### src/rtl/cpu_pkg.sv
// Shared definitions for the 8-bit CPU control path: opcodes, instruction
// field positions, sequencer state encoding and the ALU-op decode helper.
package cpu_pkg;

  localparam logic [3:0] OP_NOP  = 4'b0000;
  localparam logic [3:0] OP_LDI  = 4'b0001;
  localparam logic [3:0] OP_ADD  = 4'b0011;
  localparam logic [3:0] OP_SUB  = 4'b0100;
  localparam logic [3:0] OP_AND  = 4'b0101;
  localparam logic [3:0] OP_OR   = 4'b0110;
  localparam logic [3:0] OP_JMP  = 4'b0111;
  localparam logic [3:0] OP_JZ   = 4'b1001;
  localparam logic [3:0] OP_INC  = 4'b1010;
  localparam logic [3:0] OP_DEC  = 4'b1011;
  localparam logic [3:0] OP_HALT = 4'b1111;

  localparam int OP_MSB  = 15;
  localparam int OP_LSB  = 12;
  localparam int RD_MSB  = 11;
  localparam int RD_LSB  = 10;
  localparam int RS_MSB  = 9;
  localparam int RS_LSB  = 8;
  localparam int IMM_MSB = 7;
  localparam int IMM_LSB = 0;

  typedef enum logic [2:0] {
    S_FETCH     = 3'd0,
    S_DECODE    = 3'd1,
    S_EXECUTE   = 3'd2,
    S_WRITEBACK = 3'd3,
    S_HALT      = 3'd4
  } seq_state_t;

  function automatic logic is_alu_op(input logic [3:0] opcode);
    case (opcode)
      OP_ADD, OP_SUB, OP_AND, OP_OR, OP_INC, OP_DEC: is_alu_op = 1'b1;
      default:                                       is_alu_op = 1'b0;
    endcase
  endfunction

endpackage

### src/rtl/alu_seq_fetch.sv
// Instruction fetch handshake: requests while the sequencer sits in FETCH and
// captures the instruction word into IR on the acknowledge cycle.
module alu_seq_fetch #(
  parameter int PC_WIDTH = 8
) (
  input  logic                clk,
  input  logic                reset,
  input  logic                fetch_en,
  input  logic [PC_WIDTH-1:0] pc,
  output logic                imem_req,
  output logic [PC_WIDTH-1:0] imem_addr,
  input  logic                imem_ack,
  input  logic [15:0]         imem_data,
  output logic [15:0]         ir,
  output logic                fetch_done
);

  logic [15:0] ir_r;

  // Gating with reset makes the request drop the instant reset asserts.
  assign imem_req   = fetch_en & ~reset;
  assign imem_addr  = pc;
  assign fetch_done = imem_req & imem_ack;
  assign ir         = ir_r;

  // Instruction register, loaded only on an acknowledged request.
  always_ff @(posedge clk or posedge reset) begin
    if (reset) begin
      ir_r <= 16'h0000;
    end else if (fetch_done) begin
      ir_r <= imem_data;
    end
  end

endmodule

### src/rtl/alu_sequencer.sv
// Multi-cycle control unit for the 8-bit CPU (fetch/decode/execute/write-back).
// Define ALU_SEQ_ICOUNT_EN to add the instr_count retired-instruction counter.
module alu_sequencer
  import cpu_pkg::*;
#(
  parameter int                  PC_WIDTH = 8,
  parameter logic [PC_WIDTH-1:0] RESET_PC = PC_WIDTH'(8'h00)
) (
  input  logic                clk,
  input  logic                reset,
  output logic                imem_req,
  output logic [PC_WIDTH-1:0] imem_addr,
  input  logic                imem_ack,
  input  logic [15:0]         imem_data,
  output logic [3:0]          alu_opcode,
  input  logic                alu_zero,
  output logic [1:0]          rf_raddr_a,
  output logic [1:0]          rf_raddr_b,
  output logic [1:0]          rf_waddr,
  output logic                rf_we,
  output logic                rf_wsel,
  output logic [7:0]          rf_wimm,
  output logic                z_flag,
  output logic                halted,
  output logic                illegal_op
`ifdef ALU_SEQ_ICOUNT_EN
  ,
  output logic [15:0]         instr_count
`endif
);

  seq_state_t          state_r, state_next_s;
  logic [PC_WIDTH-1:0] pc_r, pc_inc_s, jump_tgt_s;
  logic [15:0]         ir_s;
  logic                fetch_en_s, fetch_done_s;

  assign fetch_en_s = (state_r == S_FETCH);
  assign pc_inc_s   = pc_r + PC_WIDTH'(1'b1);
  assign jump_tgt_s = PC_WIDTH'(ir_s[IMM_MSB:IMM_LSB]);

  alu_seq_fetch #(.PC_WIDTH(PC_WIDTH)) u_fetch (
    .clk        (clk),
    .reset      (reset),
    .fetch_en   (fetch_en_s),
    .pc         (pc_r),
    .imem_req   (imem_req),
    .imem_addr  (imem_addr),
    .imem_ack   (imem_ack),
    .imem_data  (imem_data),
    .ir         (ir_s),
    .fetch_done (fetch_done_s)
  );

  // State register.
  always_ff @(posedge clk or posedge reset) begin
    if (reset) state_r <= S_FETCH;
    else       state_r <= state_next_s;
  end

  // Next-state decode; HALT is absorbing until reset.
  always_comb begin
    state_next_s = state_r;
    case (state_r)
      S_FETCH: begin
        if (fetch_done_s) state_next_s = S_DECODE;
        else              state_next_s = S_FETCH;
      end
      S_DECODE: state_next_s = S_EXECUTE;
      S_EXECUTE: begin
        if (alu_opcode == OP_HALT)                             state_next_s = S_HALT;
        else if ((alu_opcode == OP_LDI) || is_alu_op(alu_opcode)) state_next_s = S_WRITEBACK;
        else                                                   state_next_s = S_FETCH;
      end
      S_WRITEBACK: state_next_s = S_FETCH;
      S_HALT:      state_next_s = S_HALT;
      default:     state_next_s = S_FETCH;
    endcase
  end

  // Datapath control registers, PC and flags.
  always_ff @(posedge clk or posedge reset) begin
    if (reset) begin
      pc_r       <= RESET_PC;
      alu_opcode <= 4'h0;
      rf_raddr_a <= 2'd0;
      rf_raddr_b <= 2'd0;
      rf_waddr   <= 2'd0;
      rf_we      <= 1'b0;
      rf_wsel    <= 1'b0;
      rf_wimm    <= 8'h00;
      z_flag     <= 1'b0;
      halted     <= 1'b0;
      illegal_op <= 1'b0;
    end else begin
      rf_we      <= 1'b0;
      illegal_op <= 1'b0;
      case (state_r)
        S_DECODE: begin
          alu_opcode <= ir_s[OP_MSB:OP_LSB];
          rf_raddr_a <= ir_s[RD_MSB:RD_LSB];
          rf_raddr_b <= ir_s[RS_MSB:RS_LSB];
          rf_waddr   <= ir_s[RD_MSB:RD_LSB];
        end
        S_EXECUTE: begin
          case (alu_opcode)
            OP_NOP: pc_r <= pc_inc_s;
            OP_LDI: begin
              rf_we   <= 1'b1;
              rf_wsel <= 1'b1;
              rf_wimm <= ir_s[IMM_MSB:IMM_LSB];
            end
            OP_ADD, OP_SUB, OP_AND, OP_OR, OP_INC, OP_DEC: begin
              z_flag  <= alu_zero;
              rf_we   <= 1'b1;
              rf_wsel <= 1'b0;
            end
            OP_JMP:  pc_r   <= jump_tgt_s;
            // JZ tests the ALU's pass-through of rd, not the stored flag.
            OP_JZ:   pc_r   <= alu_zero ? jump_tgt_s : pc_inc_s;
            OP_HALT: halted <= 1'b1;
            default: begin
              illegal_op <= 1'b1;
              pc_r       <= pc_inc_s;
            end
          endcase
        end
        S_WRITEBACK: pc_r <= pc_inc_s;
        default: ;
      endcase
    end
  end

`ifdef ALU_SEQ_ICOUNT_EN
  // Retired-instruction counter; HALT never re-enters FETCH so it freezes there.
  always_ff @(posedge clk or posedge reset) begin
    if (reset) begin
      instr_count <= 16'h0000;
    end else if (((state_r == S_EXECUTE) || (state_r == S_WRITEBACK)) &&
                 (state_next_s == S_FETCH)) begin
      instr_count <= instr_count + 16'h0001;
    end
  end
`endif

endmodule

### config.mk
export PLATFORM = asap7
export DESIGN_NAME = alu_sequencer
export DESIGN_NICKNAME = d
export VERILOG_FILES = /design/src/rtl/cpu_pkg.sv /design/src/rtl/alu_seq_fetch.sv /design/src/rtl/alu_sequencer.sv
export SDC_FILE = /design/constraint.sdc
export NUM_CORES = 1
export LEC_CHECK = 0
export BUFFER_PORTS_ARGS = -buffer_cell BUFx2_ASAP7_75t_R
export CAP_MARGIN = 10
export CORE_MARGIN = 1.2
export CORE_UTILIZATION = 46
export CORNER = BC
export CTS_BUF_LIST = BUFx4_ASAP7_75t_R BUFx8_ASAP7_75t_R
export DETAILED_ROUTE_END_ITERATION = 6
export PLACE_DENSITY = 0.78
export SYNTH_ARGS = -nofsm -noshare
export SYNTH_HDL_FRONTEND = slang
export SYNTH_SLANG_ARGS = --single-unit
### constraint.sdc
# times in ps, capacitances in fF
create_clock -name clk -period 300 [get_ports clk]
set_clock_uncertainty 20 [all_clocks]
set_input_delay 45 -clock clk [delete_from_list [all_inputs] [get_ports clk]]
set_output_delay 45 -clock clk [all_outputs]
set_load 10 [all_outputs]
# After elaboration in Yosys (flattened, before gate mapping)
# Index checks and enable logic that the tools add are counted.
word_totals:
  register_bits: 48
  latchBits: 0
  ram_bits: 0
  mem_bits_ro: 0
  inputBits: 20
  output_inout_bits: 32
  word_cells: 60
  memories: 0
op_classes:
  n_addsub: 1
  multipliers: 0
  n_div: 0
  n_lt_le_gt_ge: 0
  n_eq_ne: 15
  shift: 0
  muxes: 15
  bitwise: 3
  reduce_logical: 14
ops:
  columns: ["op", "count"]
  rows:
  - ["case mux 8 bit (3 select lines)", 1]
  - ["== test 4 x 3 -> 1 bit (second input constant)", 4]
  - ["== test 4 bit (second input constant)", 4]
  - ["case mux 8 bit (2 select lines)", 1]
  - ["case mux 3 bit (4 select lines)", 1]
  - ["OR reduction 11 bit", 1]
  - ["AND reduction 2 bit", 5]
  - ["adder 8 x 1 -> 8 bit (second input constant)", 1]
  - ["2-to-1 mux 1 bit", 8]
  - ["2-to-1 mux 8 bit", 1]
  - ["OR reduction 8 bit", 1]
  - ["OR reduction 7 bit", 1]
  - ["== test 3 x 2 -> 1 bit (second input constant)", 2]
  - ["OR reduction 6 bit", 1]
  - ["== test 4 x 1 -> 1 bit (second input constant)", 1]
  - ["== test 4 x 2 -> 1 bit (second input constant)", 1]
  - ["zero test 4 bit", 1]
  - ["nonzero test 2 bit", 2]
  - ["== test 3 x 1 -> 1 bit (second input constant)", 1]
  - ["== test 3 bit (second input constant)", 1]
  - ["zero test 3 bit", 1]
  - ["2-to-1 mux 3 bit", 1]
  - ["AND 1 bit", 2]
  - ["2-to-1 mux 2 bit", 1]
  - ["other kinds (4)", 4]

# Longest topological paths before layout
# Gate-level depths: netlist (run 1).
logic_depth:
  word_depth: 9
  ltp_mapped: 7
  depth_no_buf: 5

# By module
# A second synthesis (run 1) with hierarchy kept.
hier_totals:
  cells_unflattened: 293
  hier_area_um2: 39.745
modules_own_cells:
  columns: ["module", "instances", "cells_per_inst", "area_each_um2", "seq_area_each_um2"]
  rows:
  - ["alu_sequencer", 1, 194, 26.711, 12.131]
  - ["alu_seq_fetch", 1, 99, 13.035, 6.065]

# Worst setup path before layout (run 1)
# No wires, ideal clock.
synth_timing:
  kind: "input to register"
  from: "input port reset"
  to: "register u_fetch.ir_r[0] (netlist: u_fetch.ir[0])"
  setup_time_ps: 14.6
  t_arrival_ps: 272.0
  required_ps: 265.4
  setup_slack_ps: -6.6
  cell_stages: 7
  path_buffers: 2
  path_cell_list: "INVx1 > AND3x1 > BUFx6f > NAND2x2 > BUFx6f > NAND2x1 > OA21x2"
synth_between:
  elab_chain_len: 3
synth_rtl:
  columns: ["element", "line_no", "text"]
  rows:
  - ["start: declaration", "alu_sequencer.sv:10", "input logic reset,"]
  - ["NOT 1 bit", "alu_seq_fetch.sv:21", "assign imem_req = fetch_en & ~reset;"]
  - ["AND 1 bit", "alu_seq_fetch.sv:21", null]
  - ["via imem_req", "alu_sequencer.sv:11", "output logic imem_req,"]
  - ["AND 1 bit", "alu_seq_fetch.sv:23", "assign fetch_done = imem_req & imem_ack;"]
  - ["end signal: assignment", "alu_seq_fetch.sv:31", "ir_r <= imem_data;"]
  - ["end: declaration", "alu_seq_fetch.sv:18", "logic [15:0] ir_r;"]
# The timed path passes the listed nets, and every way through them passes these cells.
# A chain may end at the register's enable or synchronous reset.

# Worst setup path after layout (run 1)
layout_timing:
  from: "register state_r[1]"
  to: "output port imem_req"
layout_between:
  elab_chain_len: 2
layout_rtl:
  columns: ["element", "line_no", "text"]
  rows:
  - ["start: declaration", "alu_sequencer.sv:32", "seq_state_t state_r, state_next_s;"]
  - ["start signal: assignment", "alu_sequencer.sv:57", "else state_r <= state_next_s;"]
  - ["zero test 3 bit", "alu_sequencer.sv:37", "assign fetch_en_s = (state_r == S_FETCH);"]
  - ["AND 1 bit", "alu_seq_fetch.sv:21", null]
  - ["end: declaration", "alu_sequencer.sv:11", null]
# No other way between the ends.

==> results of run 1 <==
==> state kept, by name, indices dropped and copies added (netlist names) <==
name / count
rf_wimm: 8
u_fetch.ir: 16
alu_opcode: 4
pc_r: 8
illegal_op: 1
rf_waddr: 2
halted: 1
z_flag: 1
state_r: 3
rf_we: 1
rf_wsel: 1
rf_raddr_b: 2
==> critical path, stage by stage, from the launching register on <==
cell and delay (ps):
DFFASRHQNx1 58, AND2x2 22, AND3x1 35, BUFx2 34
==> cell usage in the layout (no fill, tap or decap) <==
cell type,netlist,routed
BUFx2,5,67
DFFASRHQNx1,48,48
TIEHIx1,1,48
INVx1,37,36
OA21x2,30,30
NAND2x1,25,25
AO21x1,18,18
AND3x1,8,8
NOR2x1,8,8
OA211x2,7,7
AND2x2,6,6
AO22x2,6,6
OR3x1,5,5
AO22x1,5,5
BUFx4,0,5
AOI21x1,4,4
INVx4,2,3
OAI21x1,3,3
INVx3,2,3
INVx2,0,2
NAND2x2,2,2
OR4x1,2,2
OR5x1,2,2
OR2x2,2,2
AO221x1,2,2
AO32x1,2,2
AO31x2,1,1
AND3x2,1,1
AND4x2,1,1
OA31x2,1,1
AOI211x1,1,1
AO211x2,1,1
AOI22x1,1,1
AND4x1,1,1
OAI22x1,1,1
NOR3x1,1,1
MAJx2,1,1
BUFx3,2,1
==> per-stage QoR <==
| step | cell area (um^2) | worst slack, ps | total power, mW | hold WS, ps | util [%] |
|---|---|---|---|---|---|
| final | 45.36 | 40.53 | 0.3110 | 2.238 | 58.92 |
| after CTS | 45.36 | 41.02 | 0.3123 | 2.333 | 58.92 |
| after global routing | 45.36 | 35.60 | 0.3205 | 2.704 | 58.92 |
| after detailed placement | 43.46 | 74.33 | 0.1861 | 19.57 | 56.46 |
| after global placement | 43.46 | 76.81 | 0.1860 | 19.27 | 56.46 |
| after floorplan | 39.35 | 51.79 | 0.1786 | 18.08 | - |
==> worst paths after layout <==
check	cells past startpoint	end	from	slack, ps
worst max-delay path	3	imem_req	state_r[1]	41
worst min-delay path	4	z_flag	alu_zero	2
worst max register to register	5	u_fetch.ir[14]	state_r[1]	67
worst min register to register	1	rf_wimm[0]	rf_wimm[0]	19
max in group asynchronous	3	u_fetch.ir[11]	reset	218
min in group asynchronous	3	halted	reset	13
==> final cells by class <==
type / instances / area, um^2 / area share [%]
clock buffer: 5 / 0.5103 / 1.125
clock inverter: 3 / 0.2187 / 0.4822
inverter: 41 / 1.954 / 4.307
multi-input combinational: 148 / 15.54 / 34.27
sequential: 48 / 18.20 / 40.12
tap: 64 / 1.866 / 4.114
tie: 48 / 2.100 / 4.629
timing repair buffer: 68 / 4.972 / 10.96
==> where the power goes <==
part           internal, mW  switching [mW]
Combinational       0.00812          0.0136
Clock                0.0453          0.0806
Sequential            0.163               0
==> metal layers <==
layer / vias to the layer above / part of all wire [%]
M7: - / 0
M6: 0 / 0
M5: 0 / 4.0
M4: 34 / 10
M3: 147 / 47
M2: 1404 / 38
M1: 1012 / -
==> logic make-up (layout without fill, tap and decap cells) <==
family / after synthesis / in the layout / synth area share, %
compound gates: 83 / 83 / 25.42
fa+ha+maj: 1 / 1 / 0.3520
buf+inv: 55 / 117 / 9.386
flops: 48 / 48 / 48.81
other cells: 1 / 48 / 0.1173
simple gates: 64 / 64 / 15.92
==> results_dict.tcl, run 1 <==
set metrics [dict create \
    area_growth_pct 21.67 \
    place_inst 401 \
    fin_nets 380 \
    yosys_warnings 1 \
    viasPerCell 6.111 \
    fmax_mhz 3854 \
    cts_tree "built" \
    cts_buffers 5 \
    die_w_um 11.40 \
    drv_cap 0 \
    cts.sinks 48 \
    cp.arrival_ps 194 \
    num_vias 2597 \
    fp.dieArea_um2 130.0 \
    ys_seq_elements 48 \
    grt_pass1_vias 2453 \
    grt_use_m2_pct 15.26 \
    num_rows 32 \
    yosys-top-cells-area "DFFASRHQNx1 (49%), OA21x2 (8.2%), NAND2x1 (5.9%)" \
    power.density_nw_per_um2 6856 \
    grt.overflow.total 0 \
    ant_nets 0 \
    path_max_fanout 7 \
    m3_length_um 316 \
    synth_top_area_share_pct 48.81 \
    post_cts.repair.setup_buffers 0 \
    finalHoldViolations 0 \
    syn_area_um2 37.28 \
    initial_core_util_pct 48.43 \
    irDropWorstVdd_v 0.002935 \
    firstDrtPassIters 3 \
    synth_area_leader_cell "DFFASRHQNx1" \
    drtIter0Drc 76 \
    critical_path_class "reg -> out" \
    dp_hpwl_um 517.3 \
    post_synth.cell_area_avg_um2 0.1479 \
    setup_viol 0 \
    gr-usage-m4_pct 2.271 \
    rsz0062_at_grt "no" \
    nFillCells 451 \
    max-clock-path-buffers 2 \
    m4_length_um 70 \
    ys_types 37 \
    clkLatencyLatePin_ps 44 \
    ys_seq_area_share_pct 48.81 \
    htree_levels 2 \
    cts_root_buffer "BUFx4" \
    drt-m2-wl_um 259 \
    outcome "complete, no violations" \
    final_max_slew_viol_count 0 \
    hold_class "in -> reg" \
    yosys-top-cells-count "DFFASRHQNx1 (48), INVx1 (37), OA21x2 (30), NAND2x1 (25), AO21x1 (18)" \
    grt_pass1_wl_um 1143 \
    die_h_um 11.40 \
    io_pins 52 \
    maxSlewHeadroom_pct 65.50 \
    layout_min_cycle_time_ps 259.5 \
    gp_congestion 0.5573 \
    startpoint_type "register" \
    period_share_pct 86.49 \
    p_leak_nw 25.34 \
    setup-tns-final_ps 0 \
    grt_busiest_layer "M2" \
    cp-end-kind "output port" \
    async_flop_share_pct 100.0 \
    cts-resized-gates 0 \
    grt_max_degree 49 \
    grtUsagem3_pct 11.98 \
    clk_pin_slew_worst_paths_ps 21 \
    wirelength_um 674 \
    avgRoutedWirePerCell_um 1.586 \
    drive_gt1_share_pct 38.78 \
    drc_errors 0 \
    max_slew.worst_pin.slew_ps 110.4 \
    cp.required_ps 235 \
    core_area_um2 76.98 \
    synth_cells 252 \
    synth.most_common_cell "DFFASRHQNx1" \
    final_cells 425 \
    numPortBuffers 51 \
    antenna_cells 0 \
    cts_hold_buf 16 \
    synth_flop_cell "DFFASRHQNx1" \
    grtUsageTotal_pct 6.445 \
]
(Power assumes the default switching activity.)
==> inputs of run 2 (changes only) <==
CORE_MARGIN = 3   (was 1.2)
GPL_ROUTABILITY_DRIVEN = 0   (was default)
==> results_dict.tcl, run 2 (synthesis results as in run 1) <==
set metrics [dict create \
    critical_path_class "reg -> out" \
    cp-end-kind "output port" \
    htree_levels 2 \
    numPortBuffers 51 \
    fin_nets 380 \
    initial_core_util_pct 48.14 \
    final_max_slew_viol_count 0 \
    final_util_pct 58.47 \
    cts_root_buffer "BUFx4" \
    place_inst 401 \
    drc_errors 0 \
    clk_pin_slew_worst_paths_ps 20 \
    final_cell_mix "BUFx2 (67), DFFASRHQNx1 (48), TIEHIx1 (48)" \
    fp.dieArea_um2 225.1 \
    grt_pass1_wl_um 1236 \
    grt.overflow.total 0 \
    totalPowerFinal_mw 0.3057 \
    io_pins 52 \
    finalHoldViolations 0 \
    outcome "complete, no violations" \
    ant_nets 0 \
    grt_pass1_vias 2404 \
    irDropWorstVdd_v 0.002799 \
    period_share_pct 86.41 \
    dp_hpwl_um 609.5 \
    drive_gt1_share_pct 38.61 \
    maxSlewHeadroom_pct 67.27 \
    largest_register_ffs 16 \
    core_area_um2 77.45 \
    place_area_um2 43.46 \
    setup_slack_ps 40.76 \
    setup_viol 0 \
    fin_hold_ws_ps 2.644 \
    cp.required_ps 235 \
    layout_min_cycle_time_ps 259.2 \
    wirelength_um 772 \
    rsz0062_at_grt "no" \
    max_slew.worst_pin.slew_ps 104.7 \
    num_rows 32 \
    cts_tree "built" \
    final_cells 424 \
    cts.sinks 48 \
    firstDrtPassIters 4 \
    grtUsageTotal_pct 4.180 \
    path_max_fanout 7 \
    clkLatencyLatePin_ps 44 \
    final_common_cell "BUFx2" \
    p_leak_nw 25.29 \
    power.density_nw_per_um2 6750 \
    max-clock-path-buffers 2 \
    fmax_mhz 3858 \
    die_w_um 15.00 \
    antenna_cells 0 \
    grt_max_degree 49 \
    cts_buffers 5 \
    area_growth_pct 21.47 \
    cp.arrival_ps 194 \
    nFillCells 426 \
    post-route-cell-area_um2 45.29 \
    startpoint_type "register" \
    num_vias 2598 \
    drtIter0Drc 117 \
    drv_cap 0 \
    viasPerCell 6.127 \
    avgRoutedWirePerCell_um 1.821 \
    setup-tns-final_ps 0 \
    die_h_um 15.00 \
    pre_cts_slack_ps 74.90 \
    hold_class "in -> reg" \
]
[run 2: cell types whose count changed in the layout (fill, tap and decap cells not counted), sizes merged]
cell,before,now
INV,44,43
[run 2: power by group]
group / internal, mW / total, mW / switching, mW / leakage, nW
logic: 0.00812 / 0.0217 / 0.0136 / 19.4
registers: 0.163 / 0.164 / 0 / 5.45
clock network: 0.0439 / 0.120 / 0.0766 / 0.478
[run 2: per-layer routing]
layer	vias to the layer above	routed length (um)	track usage, %
M2	1420	276	8.662
M4	33	102	2.414
M1	1011	-	-
M6	0	0	0
M3	134	363	8.019
M5	0	29	1.331
M7	-	0	0
[run 2: worst paths after layout]
check | endpoint | slack (ps) | start | depth (start not counted)
max in group asynchronous | u_fetch.ir[13] | 221 | reset | 3
hold / removal | z_flag | 3 | alu_zero | 4
setup reg to reg | u_fetch.ir[8] | 68 | state_r[1] | 5
hold reg to reg | rf_wsel | 20 | rf_wsel | 1
setup / recovery | imem_req | 41 | state_r[1] | 3
min in group asynchronous | rf_we | 15 | reset | 3
[run 2: timing repair]
item,4_1_cts,5_1_grt
hold buffers,16,0
resized for setup,0,0
hold endpoints to repair,16,0
setup buffers,0,0
[run 2: worst max-delay path: stages (launching register included)]
cell and delay [ps]:
DFFASRHQNx1 58, AND2x2 22, AND3x1 35, BUFx2 33
[run 2: cell type report]
type                       instances  area [um^2]  area share, %
sequential                        48        18.20          40.18
clock buffer                       5       0.5103          1.127
inverter                          41        1.954          4.314
tap                               64        1.866          4.121
multi-input combinational        148        15.54          34.32
clock inverter                     2       0.1458         0.3220
tie                               48        2.100          4.636
timing repair buffer              68        4.972          10.98
